`config.mk`:
```
export PLATFORM = asap7
export DESIGN_NAME = fetch_stage
export DESIGN_NICKNAME = d
export VERILOG_FILES = /design/src/rtl/fetch_pkg.sv /design/src/rtl/fetch_stage_pc_next_logic.sv /design/src/rtl/fetch_stage.sv
export SDC_FILE = /design/constraint.sdc
export NUM_CORES = 1
export LEC_CHECK = 0
export BUFFER_PORTS_ARGS = -buffer_cell BUFx3_ASAP7_75t_R
export CORE_MARGIN = 2
export CORE_UTILIZATION = 35
export CORNER = TC
export CTS_CLUSTER_DIAMETER = 10
export DETAILED_ROUTE_END_ITERATION = 16
export PLACE_DENSITY = 0.63
export SKIP_CTS_REPAIR_TIMING = 1
export SLEW_MARGIN = 20
export SYNTH_ARGS = -nofsm -noshare
export SYNTH_HDL_FRONTEND = slang
export SYNTH_SLANG_ARGS = --single-unit
export TNS_END_PERCENT = 10
```
`constraint.sdc`:
```
# times in ps, capacitances in fF
create_clock -name Clk_i -period 321 [get_ports Clk_i]
set_input_delay 80.25 -clock Clk_i [delete_from_list [all_inputs] [get_ports Clk_i]]
set_output_delay 80.25 -clock Clk_i [all_outputs]
set_load 0.5 [all_outputs]
```
`src/rtl/fetch_pkg.sv`:
```
// Shared types and constants for the MIPS instruction-fetch stage.
package fetch_pkg;

    localparam logic [31:0] NOP                = 32'h0000_0000;
    localparam logic [31:0] DEFAULT_HALT_INSTR = 32'hFFFF_FFFF;
    localparam logic [31:0] DEFAULT_RESET_PC   = 32'h0000_0000;
    localparam logic [31:0] DEFAULT_ADDR_LIMIT = 32'h0000_1000;

    typedef enum logic {
        RUN    = 1'b0,
        HALTED = 1'b1
    } fetch_state_e;

    typedef struct packed {
        logic [31:0] instr;
        logic [31:0] pcPlus4;
        logic        valid;
    } ifid_t;

    localparam ifid_t IFID_BUBBLE = '{instr: NOP, pcPlus4: 32'h0, valid: 1'b0};

    function automatic logic [31:0] alignWord(input logic [31:0] addr);
        return {addr[31:2], 2'b00};
    endfunction

endpackage

```
`src/rtl/fetch_stage_pc_next_logic.sv`:
```
// Combinational next-PC selection and halt detection for the fetch stage.
module pc_next_logic
    import fetch_pkg::*;
#(
    parameter logic [31:0] RESET_PC   = DEFAULT_RESET_PC,
    parameter logic [31:0] ADDR_LIMIT = DEFAULT_ADDR_LIMIT,
    parameter logic [31:0] HALT_INSTR = DEFAULT_HALT_INSTR
) (
    input  logic        reset_i,
    input  logic        halted_i,
    input  logic        redirect_i,
    input  logic [31:0] redirectTarget_i,
    input  logic        stall_i,
    input  logic [31:0] pc_i,
    input  logic [31:0] imemInstruction_i,
    output logic [31:0] pcNext_o,
    output logic [31:0] pcPlus4_o,
    output logic        haltFire_o,
    output logic        fetchFire_o
);

    logic haltCond;

    assign pcPlus4_o = pc_i + 32'd4;
    assign haltCond  = (imemInstruction_i == HALT_INSTR) || (pc_i >= ADDR_LIMIT);

    // Priority: reset, halted freeze, redirect, stall, halt check, sequential fetch.
    always_comb begin
        pcNext_o    = pc_i;
        haltFire_o  = 1'b0;
        fetchFire_o = 1'b0;
        if (reset_i) begin
            pcNext_o = alignWord(RESET_PC);
        end else if (halted_i) begin
            pcNext_o = pc_i;
        end else if (redirect_i) begin
            pcNext_o = alignWord(redirectTarget_i);
        end else if (stall_i) begin
            pcNext_o = pc_i;
        end else if (haltCond) begin
            haltFire_o = 1'b1;
        end else begin
            pcNext_o    = pcPlus4_o;
            fetchFire_o = 1'b1;
        end
    end

endmodule

```
`src/rtl/fetch_stage.sv`:
```
// Instruction-fetch stage: PC register, IF/ID pipeline register, run/halt FSM and fetch counter.
module fetch_stage
    import fetch_pkg::*;
#(
    parameter logic [31:0] RESET_PC   = DEFAULT_RESET_PC,
    parameter logic [31:0] ADDR_LIMIT = DEFAULT_ADDR_LIMIT,
    parameter logic [31:0] HALT_INSTR = DEFAULT_HALT_INSTR
) (
    input  logic        Clk_i,
    input  logic        Reset_i,
    input  logic        Stall_i,
    input  logic        Redirect_i,
    input  logic [31:0] RedirectTarget_i,
    output logic [31:0] ImemAddress_o,
    input  logic [31:0] ImemInstruction_i,
    output logic [31:0] IfIdInstruction_o,
    output logic [31:0] IfIdPCPlus4_o,
    output logic        IfIdValid_o,
    output logic        Halted_o,
    output logic [31:0] FetchCount_o
);

    fetch_state_e state_q, state_d;
    logic [31:0]  pc_q, pc_d;
    ifid_t        ifid_q, ifid_d;
    logic [31:0]  fetchCount_q, fetchCount_d;
    logic [31:0]  pcPlus4;
    logic         haltFire;
    logic         fetchFire;
    logic         isHalted;

    assign isHalted = (state_q == HALTED);

    pc_next_logic #(
        .RESET_PC   (RESET_PC),
        .ADDR_LIMIT (ADDR_LIMIT),
        .HALT_INSTR (HALT_INSTR)
    ) u_pc_next (
        .reset_i           (Reset_i),
        .halted_i          (isHalted),
        .redirect_i        (Redirect_i),
        .redirectTarget_i  (RedirectTarget_i),
        .stall_i           (Stall_i),
        .pc_i              (pc_q),
        .imemInstruction_i (ImemInstruction_i),
        .pcNext_o          (pc_d),
        .pcPlus4_o         (pcPlus4),
        .haltFire_o        (haltFire),
        .fetchFire_o       (fetchFire)
    );

    always_ff @(posedge Clk_i) begin
        if (Reset_i) begin
            state_q <= RUN;
        end else begin
            state_q <= state_d;
        end
    end

    always_comb begin
        state_d = state_q;
        case (state_q)
            RUN:     if (haltFire) state_d = HALTED;
            HALTED:  state_d = HALTED;
            default: state_d = RUN;
        endcase
    end

    always_comb begin
        Halted_o = isHalted;
    end

    // A stalled, non-redirected RUN cycle is the only case where IF/ID keeps its contents.
    always_comb begin
        ifid_d       = IFID_BUBBLE;
        fetchCount_d = fetchCount_q;
        if (fetchFire) begin
            ifid_d.instr   = ImemInstruction_i;
            ifid_d.pcPlus4 = pcPlus4;
            ifid_d.valid   = 1'b1;
            fetchCount_d   = fetchCount_q + 32'd1;
        end else if (!isHalted && !Redirect_i && Stall_i) begin
            ifid_d = ifid_q;
        end
    end

    always_ff @(posedge Clk_i) begin
        if (Reset_i) begin
            pc_q         <= alignWord(RESET_PC);
            ifid_q       <= IFID_BUBBLE;
            fetchCount_q <= 32'd0;
        end else begin
            pc_q         <= pc_d;
            ifid_q       <= ifid_d;
            fetchCount_q <= fetchCount_d;
        end
    end

    assign ImemAddress_o     = pc_q;
    assign IfIdInstruction_o = ifid_q.instr;
    assign IfIdPCPlus4_o     = ifid_q.pcPlus4;
    assign IfIdValid_o       = ifid_q.valid;
    assign FetchCount_o      = fetchCount_q;

endmodule
```
**After elaboration in Yosys (flattened, before gate mapping)**

Index checks and enable logic that the tools add are counted.

- Logic and storage cells: 37
- Memory bits (read-only): 0
- Register bits: 130
- RAM bits: 0
- Input port bits: 68
- Bits in latches: 0
- Output and inout port bits: 130
- Memories kept: 0

- $add $sub $neg: 2
- Bitwise gates (word level): 1
- Magnitude comparators: 1
- Eq/ne operators: 4
- Div/mod/pow operators: 0
- Shifts and indexed selects: 0
- Reduce and logical (&&, ||, !) cells: 6
- Mux-type cells: 17
- Multiply operators: 0

Operators with widths:

| cell | count |
|---|---|
| two-way mux 65 bit | 2 |
| two-way mux 32 bit | 3 |
| adder 32 x 1 -> 32 bit, second input constant | 1 |
| adder 32 x 3 -> 32 bit, second input constant | 1 |
| == test 32 bit, second input constant | 1 |
| >= comparator 32 x 13 -> 1 bit, second input constant | 1 |
| two-way mux 1 bit | 11 |
| != test 2 bit, second input constant | 2 |
| AND reduction 3 bit | 1 |
| logical AND 1 bit | 2 |
| zero test 1 bit | 2 |
| != test 2 x 1 -> 1 bit, second input constant | 1 |
| one-hot mux 1 bit (2 select lines) | 1 |
| logical OR 1 bit | 1 |
| inverter 1 bit | 1 |

**Depth between registers and ports, before layout**

Gate-level depths: netlist of the first run.

- Depth after elaboration: 9
- Gate-level depth with buffers: 8
- Mapped depth without buffers: 6

**By module**

Synthesis of the first run repeated with hierarchy kept, for this count alone.

- Cell total of the unflattened synthesis: 923
- Area total of the unflattened synthesis: 109.160 um^2

Modules (own cells, without submodules):

| module | seq. area each (um^2) | instances | area each (um^2) | cells an instance |
|---|---|---|---|---|
| fetch_stage | 37.908 | 1 | 84.477 | 689 |
| pc_next_logic | 0.000 | 1 | 24.684 | 234 |

**Worst setup path after synthesis of the first run**

Ideal clock, no wire load.

- Path type: in2reg
- Start point: input port ImemInstruction_i[4]
- End point: register pc_q[5], in the netlist ImemAddress_o[5]
- Buffers on the path: 2
- Slack: -6.7 ps
- Stages: 8
- Required time: 299.6 ps
- Setup time: 21.4 ps
- Arrival: 306.2 ps
- Cells stage by stage: AND4x2 NAND2x1 OR4x2 AO21x2 BUFx6f BUFx12f OA211x2 OAI22x1

- Longest elaborated chain between the ends: 4

RTL lines:

| item | line | RTL |
|---|---|---|
| start, declared | fetch_stage.sv:15 | `input logic [31:0] ImemInstruction_i,` |
| == test 32 bit | fetch_stage_pc_next_logic.sv:25 | `assign haltCond = (imemInstruction_i == HALT_INSTR) \|\| (pc_i >= ADDR_LIMIT);` |
| logical OR 1 bit | fetch_stage_pc_next_logic.sv:25 |  |
| != test 2 bit (no line) | - |  |
| AND reduction 3 bit (no line) | - |  |
| end signal, assigned | fetch_stage.sv:89 | `pc_q <= alignWord(RESET_PC);` |
| end signal, assigned | fetch_stage.sv:93 | `pc_q <= pc_d;` |
| end, declared | fetch_stage.sv:24 | `logic [31:0] pc_q, pc_d;` |

Every way passes these cells.
A chain may end at the register's enable or synchronous reset.

**Worst setup path in the final report of the first run**

- Start point: register pc_q[12], in the netlist ImemAddress_o[12]
- End point: register pc_q[30], in the netlist ImemAddress_o[30]

- Longest elaborated chain between the ends: 4
- Elaborated cells on any way between the ends: 8
- Classes of those cells: 1 x add/sub; 1 x order compare; 1 x eq/ne; 3 x mux; 2 x reduce/logical

RTL lines:

| item | line |
|---|---|
| adder 32 x 3 -> 32 bit / >= comparator 32 x 13 -> 1 bit (equally long branches) | fetch_stage_pc_next_logic.sv:24, fetch_stage_pc_next_logic.sv:25 |
| two-way mux 32 bit / logical OR 1 bit (equally long branches) | fetch_stage_pc_next_logic.sv:40, fetch_stage_pc_next_logic.sv:25 |
| two-way mux 32 bit / != test 2 bit (equally long branches) | - |
| two-way mux 32 bit / AND reduction 3 bit (equally long branches) | - |

Several ways; a longest one is shown, not always the timed one. The select of a mux whose other input is x is not followed.

==> results of run 1 <==
through the flow:
| stage | setup TNS (ps) | setup WS [ps] | std cells |
|---|---|---|---|
| floorplan | -7.74 | -3.47 | 767 |
| global placement | -561 | -21.4 | 1073 |
| detailed placement | -548 | -21.6 | 1073 |
| CTS | 0 | 2.76 | 1088 |
| global route | 0 | 1.72 | 1088 |
| finish | 0 | 10.0 | 1088 |
flip-flops by register name, summed over array words and instances (netlist names):
name and count:
IfIdValid_o 1, IfIdInstruction_o 32, FetchCount_o 32, IfIdPCPlus4_o 11, Halted_o 1, ImemAddress_o 30
critical path, cell delays in order (launching register included):
cell and delay, ps:
DFFHQNx1 63, BUFx3 29, OR4x1 41, OR3x1 40, NOR2x1 22, AND4x1 46, AO22x1 30, AO32x1 25
metal layers:
metal	up-vias	part of all wire	global-route usage
M7	-	0	0
M6	0	0	0
M5	0	0.044	0.0194
M4	104	0.13	0.0391
M3	435	0.43	0.131
M2	3697	0.40	0.160
M1	2895	-	-
cells in the final DEF (no fill, tap or decap), types with 3 or more instances in the layout:
cell type,netlist,layout
INVx1,126,125
DFFHQNx1,107,107
AO21x1,53,53
XNOR2x2,12,12
OA211x2,17,17
AND4x1,28,28
NOR2x1,58,58
AO32x1,12,12
BUFx6f,2,11
OR5x1,8,8
BUFx4,0,9
AND4x2,3,3
AND2x2,64,63
AND5x1,6,6
AOI21x1,8,8
OR2x2,18,18
AND3x1,23,22
NAND2x1,24,24
NOR3x1,3,3
AOI211x1,14,14
OA21x2,15,15
TIELOx1,1,23
OAI22x1,15,15
OAI21x1,6,6
OR4x1,20,20
BUFx3,6,245
OR3x1,22,21
power by group:
| part | leakage [nW] | switching (mW) | internal [mW] |
|---|---|---|---|
| clock network | 1.94 | 0.132 | 0.0799 |
| logic | 91.2 | 0.0679 | 0.0709 |
| registers | 23.6 | 0.00634 | 0.403 |
layout make-up:
cell class              instances  area share
clock buffers                  12      0.0121
clock inverters                 3     0.00221
inverters                     126      0.0493
multi-input cells             445       0.413
flip-flops and latches        107       0.279
well taps                     116      0.0302
tie cells                      23     0.00898
repair buffers                256       0.206
final timing paths:
path                        start           endpoint
max             ImemAddress_o[12]  ImemAddress_o[30]
min          RedirectTarget_i[11]  ImemAddress_o[11]
max reg2reg     ImemAddress_o[12]  ImemAddress_o[30]
min reg2reg      FetchCount_o[29]   FetchCount_o[29]
cells by family (layout without fill, tap and decap cells):
family | after synthesis | after routing | share of synthesized area
XOR/XNOR | 13 | 13 | 0.0238
buffers and inverters | 192 | 397 | 0.122
other | 1 | 23 | 0.000496
AND/OR/NAND/NOR | 282 | 282 | 0.301
AO/OA/AOI/OAI | 150 | 150 | 0.199
flip-flops | 107 | 107 | 0.354
==> impl_metrics.py, run 1 <==
metrics = {
    "global_routing": {
        "grt_util_all_layers": 0.0711,
        "grt_overflow_total": 0,
        "grt_pass1_wl_um": 3590,
        "grt_max_degree": 101,
        "grt_pass1_vias": 6682,
    },
    "synth": {
        "synth_cells": 745,
        "yosysMostFrequentCell": "INVx1",
        "synth_top_cell_by_area": "DFFHQNx1",
        "synth.distinct_cells": 41,
        "avgSynthCellArea_um2": 0.118,
        "synth_area_leaders": "DFFHQNx1 (35%), AND2x2 (6.3%), INVx1 (6.3%), NOR2x1 (5.8%), AO21x1 (5.3%)",
        "yosysWarnings": 1,
        "async_reset_ff_frac": 0,
        "synth-seq-cells": 107,
        "seq_area_frac_synth": 0.354,
        "netlist.area_leader.share": 0.354,
        "netlist_area_um2": 88.2,
        "synth_common_cells": "INVx1 (126), DFFHQNx1 (107), AND2x2 (64), NOR2x1 (58), BUFx2 (57)",
        "synth-main-ff-cell": "DFFHQNx1",
    },
    "outcome": {
        "status": "complete, no violations",
    },
    "finish": {
        "area_growth_pct": 27.1,
        "n_antenna_cell": 0,
        "final_util": 0.454,
        "drive_gt1_frac": 0.424,
        "fin_nets": 1036,
        "design_area_um2": 112,
        "register_area_um2": 31.2,
        "n_fill_cell": 1334,
        "multiInputGateArea_um2": 46.3,
    },
    "power_and_ir_drop": {
        "power.density_nw_per_um2": 6780,
        "p_total_mw": 0.760,
        "ir_worst_vdd_v": 0.00226,
        "p_leak_nw": 117,
    },
    "timing": {
        "hold_viol_final": 0,
        "slew-limit-headroom": 0.515,
        "drv_slew": 0,
        "holdWs_ps": 32.9,
        "grt_setup_unrepaired": "false",
        "tightestPinTransition_ps": 155,
        "fin_crit_sh": 0.969,
        "fmax_ghz": 3.22,
        "min_period_ps": 311,
        "fin_skew_ps": 5.54,
        "setup_viol": 0,
    },
    "drt": {
        "drt_iter0_markers": 158,
        "first_pass_iters": 3,
        "drc": 0,
        "via_per_inst": 6.55,
        "wl_m2_um": 943,
        "routed-wl-m4_um": 298,
        "wl_m3_um": 1020,
        "wire_per_inst_um": 2.17,
        "via_count": 7131,
        "drt-total-wl_um": 2360,
        "ant_nets": 0,
    },
    "clock_network": {
        "clk_path_buf_depth": 2,
        "cts-htree-levels": 3,
        "cts_tree": "done",
        "cts_root_buffer": "BUFx4",
        "numCtsBuffers": 9,
        "clock-sinks": 107,
        "clkLatencyLatePin_ps": 68,
        "clk_pin_slew_worst_paths_ps": 32,
    },
    "floorplan": {
        "fp.dieH_um": 19.9,
        "initial_core_util": 0.357,
        "die-area_um2": 395,
        "rows": 58,
        "io_pins": 198,
        "die_w_um": 19.9,
        "core_area_um2": 247,
    },
    "worst_hold_path": {
        "min_path_cells": 3,
        "hold_path.class": "in2reg",
    },
    "worst_setup_path": {
        "cp-start-kind": "register",
        "cp-end-kind": "register",
        "r2r_setup_slack_ps": 10,
        "rr_worst_depth": 7,
        "critical_path_class": "reg2reg",
        "critPathArrivalTime_ps": 366,
        "cp_max_fo": 5,
        "cp_data_required_time_ps": 376,
    },
    "place": {
        "postPlaceCellArea_um2": 110,
        "gp_congestion": 0.558,
        "port_buffers": 172,
        "dp.final_hpwl_um": 1840,
    },
    "run": {
        "max_cap_violations": 0,
    },
}
(Power assumes the default switching activity.)
==> run 2, diff against run 1 <==
==> constraint.sdc (replaced) <==
# times in ps, capacitances in fF
create_clock -name Clk_i -period 321 [get_ports Clk_i]
set_input_delay 32.1 -clock Clk_i [delete_from_list [all_inputs] [get_ports Clk_i]]
set_output_delay 32.1 -clock Clk_i [all_outputs]
set_load 0.5 [all_outputs]
==> run 2 against run 1 <==
  * Global-route usage fell by 0.070 points
  * Highest routed layer unchanged
  * Clock power is 10% higher
  * Largest power group unchanged
  * Maximum frequency fell by 0.55%
  * Non-clock buffer count increased by 19
==> impl_metrics.py, run 2 (synthesized netlist as in run 1, its figures left out) <==
metrics = {
    "worst_setup_path": {
        "worstPathCellList": "AND4x1, AND5x2, AND3x1, AO21x2, AND2x2, AO32x1",
        "crit_slowest_cell": "DFFHQNx1",
        "cp-end-kind": "register",
        "rr_worst_depth": 6,
        "cpLargestDelayFamily": "simple AND/OR/NAND/NOR gates",
        "slowest_delay_ps": 65,
        "r2r_setup_slack_ps": 8,
        "cp-start-kind": "register",
        "critPathArrivalTime_ps": 368,
        "cp_max_fo": 12,
        "cp_data_required_time_ps": 376,
        "critical_path_class": "reg2reg",
        "r2r-start": "ImemAddress_o[12]",
        "r2r-end": "ImemAddress_o[15]",
        "path_buf_inv": 0,
    },
    "floorplan": {
        "core_area_um2": 247,
        "die_w_um": 19.9,
        "die-area_um2": 395,
        "rows": 58,
        "fp.dieH_um": 19.9,
        "io_pins": 198,
        "initial_core_util": 0.357,
    },
    "timing": {
        "tightestPinTransition_ps": 138,
        "grt_setup_unrepaired": "false",
        "tns_ps": 0,
        "fin_skew_ps": 7.87,
        "drv_slew": 0,
        "setup_viol": 0,
        "min_period_ps": 313,
        "fmax_ghz": 3.20,
        "fin_crit_sh": 0.974,
        "slew-limit-headroom": 0.570,
        "hold_viol_final": 0,
    },
    "clock_network": {
        "cts_root_buffer": "BUFx4",
        "clk_pin_slew_worst_paths_ps": 36,
        "cts-htree-levels": 3,
        "clkLatencyLatePin_ps": 71,
        "clock-sinks": 107,
        "clk_path_buf_depth": 2,
        "cts_tree": "done",
        "numCtsBuffers": 9,
    },
    "drt": {
        "drt_iter0_markers": 102,
        "wire_per_inst_um": 2.15,
        "drt-total-wl_um": 2390,
        "ant_nets": 0,
        "first_pass_iters": 2,
        "drc": 0,
        "via_per_inst": 6.55,
        "via_count": 7258,
    },
    "finish": {
        "register_area_um2": 31.2,
        "n_fill_cell": 1310,
        "final_common_cell": "BUFx3",
        "multiInputGateArea_um2": 46.2,
        "fin_nets": 1055,
        "final_cell_mix": "BUFx3 (226), INVx1 (125), DFFHQNx1 (107)",
        "area_growth_pct": 28.0,
        "n_antenna_cell": 0,
        "drive_gt1_frac": 0.435,
        "final_cells": 1108,
    },
    "place": {
        "dp.final_hpwl_um": 1810,
        "port_buffers": 172,
        "place_inst": 1047,
        "gp_congestion": 0.556,
    },
    "worst_hold_path": {
        "worstHoldStart": "RedirectTarget_i[30]",
        "hold_path.class": "in2reg",
        "min_to": "ImemAddress_o[30]",
        "min_path_cells": 3,
    },
    "global_routing": {
        "grt_overflow_total": 0,
        "grt_pass1_wl_um": 3540,
        "grt_util_all_layers": 0.0704,
        "grt_max_degree": 101,
        "grt_pass1_vias": 6556,
    },
    "power_and_ir_drop": {
        "p_leak_nw": 115,
        "power.density_nw_per_um2": 6950,
        "ir_worst_vdd_v": 0.00223,
    },
    "outcome": {
        "status": "complete, no violations",
    },
    "run": {
        "max_cap_violations": 0,
    },
}
run 2: changes by cell type in the layout (fill, tap and decap cells not counted), moves of 2 or more:
cell and delta:
BUFx2 +45, BUFx6f -7, BUFx3 -19, INVx3 +2
run 2: worst max path at each step:
| stage | startpoint | endpoint | slack (ps) | depth (start not counted) |
|---|---|---|---|---|
| 3_5_place_dp | ImemAddress_o[12] | FetchCount_o[20] | 8 | 7 |
| 5_1_grt | ImemAddress_o[12] | ImemAddress_o[25] | 0.3 | 7 |
| 4_1_cts | ImemAddress_o[12] | FetchCount_o[20] | 4 | 7 |
| 3_3_place_gp | ImemAddress_o[12] | FetchCount_o[20] | 10 | 7 |
| 6_report | ImemAddress_o[12] | ImemAddress_o[15] | 8 | 6 |
| 2_1_floorplan | ImemAddress_o[12] | FetchCount_o[21] | 14 | 7 |
run 2: stage by stage:
step	area [um^2]	util	power, mW	hold WS (ps)	setup WS, ps
2_1_floorplan	89.1	-	0.514	43.6	14.4
3_3_place_gp	108	0.436	0.558	59.6	10.4
3_5_place_dp	108	0.436	0.558	59.1	8.28
4_1_cts	110	0.444	0.781	-19.7	4.50
5_1_grt	113	0.457	0.809	0.107	0.312
6_report	113	0.457	0.784	3.28	8.29
run 2: routing by layer:
metal  wire, um  up-vias  GRT usage  share of wire
M4          288       95     0.0364           0.12
M5           92        0     0.0196          0.039
M1            -     2935          -              -
M6            0        0          0              0
M7            0        -          0              0
M3         1010      431      0.126           0.42
M2          993     3797      0.164           0.42
run 2: area by class of cell:
cell class | count | area share
multi-input cells | 445 | 0.410
flip-flops and latches | 107 | 0.277
repair buffers | 275 | 0.209
inverters | 126 | 0.0490
well taps | 116 | 0.0300
clock buffers | 11 | 0.0131
tie cells | 23 | 0.00892
clock inverters | 5 | 0.00349
run 2: worst reg2reg max path, delay by kind of cell (launching register included):
family	cells	stage delay, ps
simple gates	4	157
compound gates	2	75
flops	1	65
run 2: where the power goes:
group	switching (mW)	internal [mW]	total (mW)
registers	0.00685	0.403	0.410
clock network	0.140	0.0947	0.234
logic	0.0685	0.0716	0.140
total	0.215	0.569	0.784
==> run 3, diff against run 2 <==
--- a/config.mk
+++ b/config.mk
@@ -6,12 +6,13 @@
 export NUM_CORES = 1
 export LEC_CHECK = 0
 export BUFFER_PORTS_ARGS = -buffer_cell BUFx3_ASAP7_75t_R
+export CAP_MARGIN = 20
 export CORE_MARGIN = 2
-export CORE_UTILIZATION = 35
+export CORE_UTILIZATION = 45
 export CORNER = TC
 export CTS_CLUSTER_DIAMETER = 10
 export DETAILED_ROUTE_END_ITERATION = 16
-export PLACE_DENSITY = 0.63
+export PLACE_DENSITY = 0.76
 export SKIP_CTS_REPAIR_TIMING = 1
 export SLEW_MARGIN = 20
 export SYNTH_ARGS = -nofsm -noshare
==> run 3 against run 2 <==
  * Global-route usage is 1.3 points higher
  * Clock-buffer cell count is 3 higher
  * Total power is 5.1% higher
==> impl_metrics.py, run 3 (synthesized netlist as in run 1, its figures left out) <==
metrics = {
    "worst_setup_path": {
        "r2r-end": "FetchCount_o[22]",
        "rr_worst_depth": 7,
        "path_buf_inv": 1,
        "cp_common_cell": "AND4x1",
        "cp-start-kind": "register",
        "critPathArrivalTime_ps": 368,
        "crit_cells": 7,
        "r2r-start": "ImemAddress_o[12]",
        "worstPathCellList": "AND4x1, AND5x2, AND3x4, AND3x1, BUFx6f, AND4x1, OR2x2",
        "cp_data_required_time_ps": 377,
        "r2r_setup_slack_ps": 9,
        "cpLargestDelayFamily": "simple AND/OR/NAND/NOR gates",
        "crit_slowest_cell": "DFFHQNx1",
        "critical_path_class": "reg2reg",
        "slowest_delay_ps": 63,
        "cp-end-kind": "register",
        "cp_max_fo": 8,
    },
    "global_routing": {
        "grt_max_degree": 101,
        "grt_overflow_total": 0,
        "grt_util_all_layers": 0.0833,
        "grt_pass1_wl_um": 3490,
        "grt_pass1_vias": 6537,
    },
    "finish": {
        "final_cell_mix": "BUFx3 (219), INVx1 (125), DFFHQNx1 (107)",
        "n_antenna_cell": 0,
        "drive_gt1_frac": 0.430,
        "final_common_cell": "BUFx3",
        "area_growth_pct": 27.7,
        "design_area_um2": 113,
        "fin_nets": 1050,
    },
    "timing": {
        "hold_viol_final": 0,
        "slew-limit-headroom": 0.507,
        "fmax_ghz": 3.20,
        "drv_slew": 0,
        "tns_ps": 0,
        "fin_skew_ps": 5.82,
        "fin_crit_sh": 0.972,
        "setup_viol": 0,
        "tightestPinTransition_ps": 158,
        "grt_setup_unrepaired": "false",
        "min_period_ps": 312,
    },
    "drt": {
        "wire_per_inst_um": 2.14,
        "drc": 0,
        "via_per_inst": 6.77,
        "ant_nets": 0,
        "drt-total-wl_um": 2330,
        "first_pass_iters": 3,
        "via_count": 7368,
        "drt_iter0_markers": 191,
    },
    "power_and_ir_drop": {
        "power.density_nw_per_um2": 7320,
        "ir_worst_vdd_v": 0.00268,
        "p_leak_nw": 116,
    },
    "worst_hold_path": {
        "worstHoldStart": "RedirectTarget_i[23]",
        "min_path_cells": 3,
        "min_to": "ImemAddress_o[23]",
        "hold_path.class": "in2reg",
    },
    "floorplan": {
        "io_pins": 198,
        "die_w_um": 18.0,
        "core_area_um2": 192,
        "initial_core_util": 0.460,
        "die-area_um2": 324,
        "rows": 51,
        "fp.dieH_um": 18.0,
    },
    "clock_network": {
        "clk_pin_slew_worst_paths_ps": 32,
        "clock-sinks": 107,
        "clk_path_buf_depth": 2,
        "cts_tree": "done",
        "clkLatencyLatePin_ps": 69,
        "cts-htree-levels": 3,
        "numCtsBuffers": 9,
        "cts_root_buffer": "BUFx4",
    },
    "place": {
        "port_buffers": 172,
        "postPlaceCellArea_um2": 107,
        "dp.final_hpwl_um": 1740,
        "gp_congestion": 0.555,
    },
    "run": {
        "max_cap_violations": 0,
    },
    "outcome": {
        "status": "complete, no violations",
    },
}
## run 3: changes by cell type in the layout (fill, tap and decap cells not counted)
| cell | previous run | this run |
|---|---|---|
| BUFx3 | 226 | 219 |
| INVx3 | 4 | 1 |
| AND3x1 | 21 | 23 |
| AND3x2 | 2 | 0 |
| BUFx10 | 0 | 2 |
| BUFx6f | 4 | 6 |
| BUFx24 | 1 | 2 |
| INVx5 | 1 | 0 |
## run 3: worst max-delay path by stage
stage,startpoint,to,slack (ps)
5_1_grt,ImemAddress_o[12],ImemAddress_o[2],2
2_1_floorplan,ImemAddress_o[12],FetchCount_o[21],14
4_1_cts,ImemAddress_o[12],ImemAddress_o[2],6
3_3_place_gp,ImemAddress_o[12],ImemAddress_o[2],9
6_report,ImemAddress_o[12],FetchCount_o[22],9
3_5_place_dp,ImemAddress_o[12],ImemAddress_o[2],7
## run 3: power by group
| part | switching (mW) | leakage [nW] | total, mW | internal (mW) |
|---|---|---|---|---|
| clock | 0.131 | 3.27 | 0.274 | 0.143 |
| sequential | 0.00679 | 23.6 | 0.410 | 0.403 |
| combinational | 0.0685 | 88.8 | 0.140 | 0.0718 |
## run 3: layout make-up
type                            instances  area (um^2)
Tie cell                               23         1.01
Clock inverter                          1       0.0729
Timing Repair Buffer                  270         23.4
Clock buffer                           14         2.27
Fill cell                            1045         79.2
Tap cell                              102         2.97
Sequential cell                       107         31.2
Multi-Input combinational cell        445         46.2
Inverter                              126         5.53
## run 3: tightest hold or removal path: stages
cell    delay (ps)
BUFx3           13
AO22x1          19
AO32x1          24
## run 3: metal layers
layer | part of all wire | wire length [um] | global-route usage | up-vias
M1 | - | - | - | 2924
M2 | 0.38 | 888 | 0.189 | 3853
M6 | 0 | 0 | 0 | 0
M7 | 0 | 0 | 0 | -
M4 | 0.13 | 304 | 0.0416 | 103
M5 | 0.041 | 96 | 0.0228 | 0
M3 | 0.45 | 1040 | 0.154 | 488
## run 3: metrics by stage
step	power [mW]	hold slack, ps	setup WS (ps)	util	cells
2_1_floorplan	0.514	43.6	14.4	-	767
3_3_place_gp	0.557	59.4	8.72	0.558	1029
3_5_place_dp	0.558	59.8	7.10	0.558	1029
4_1_cts	0.818	-17.9	5.51	0.570	1044
5_1_grt	0.846	0.0124	1.95	0.587	1088
6_report	0.824	3.22	8.97	0.587	1088
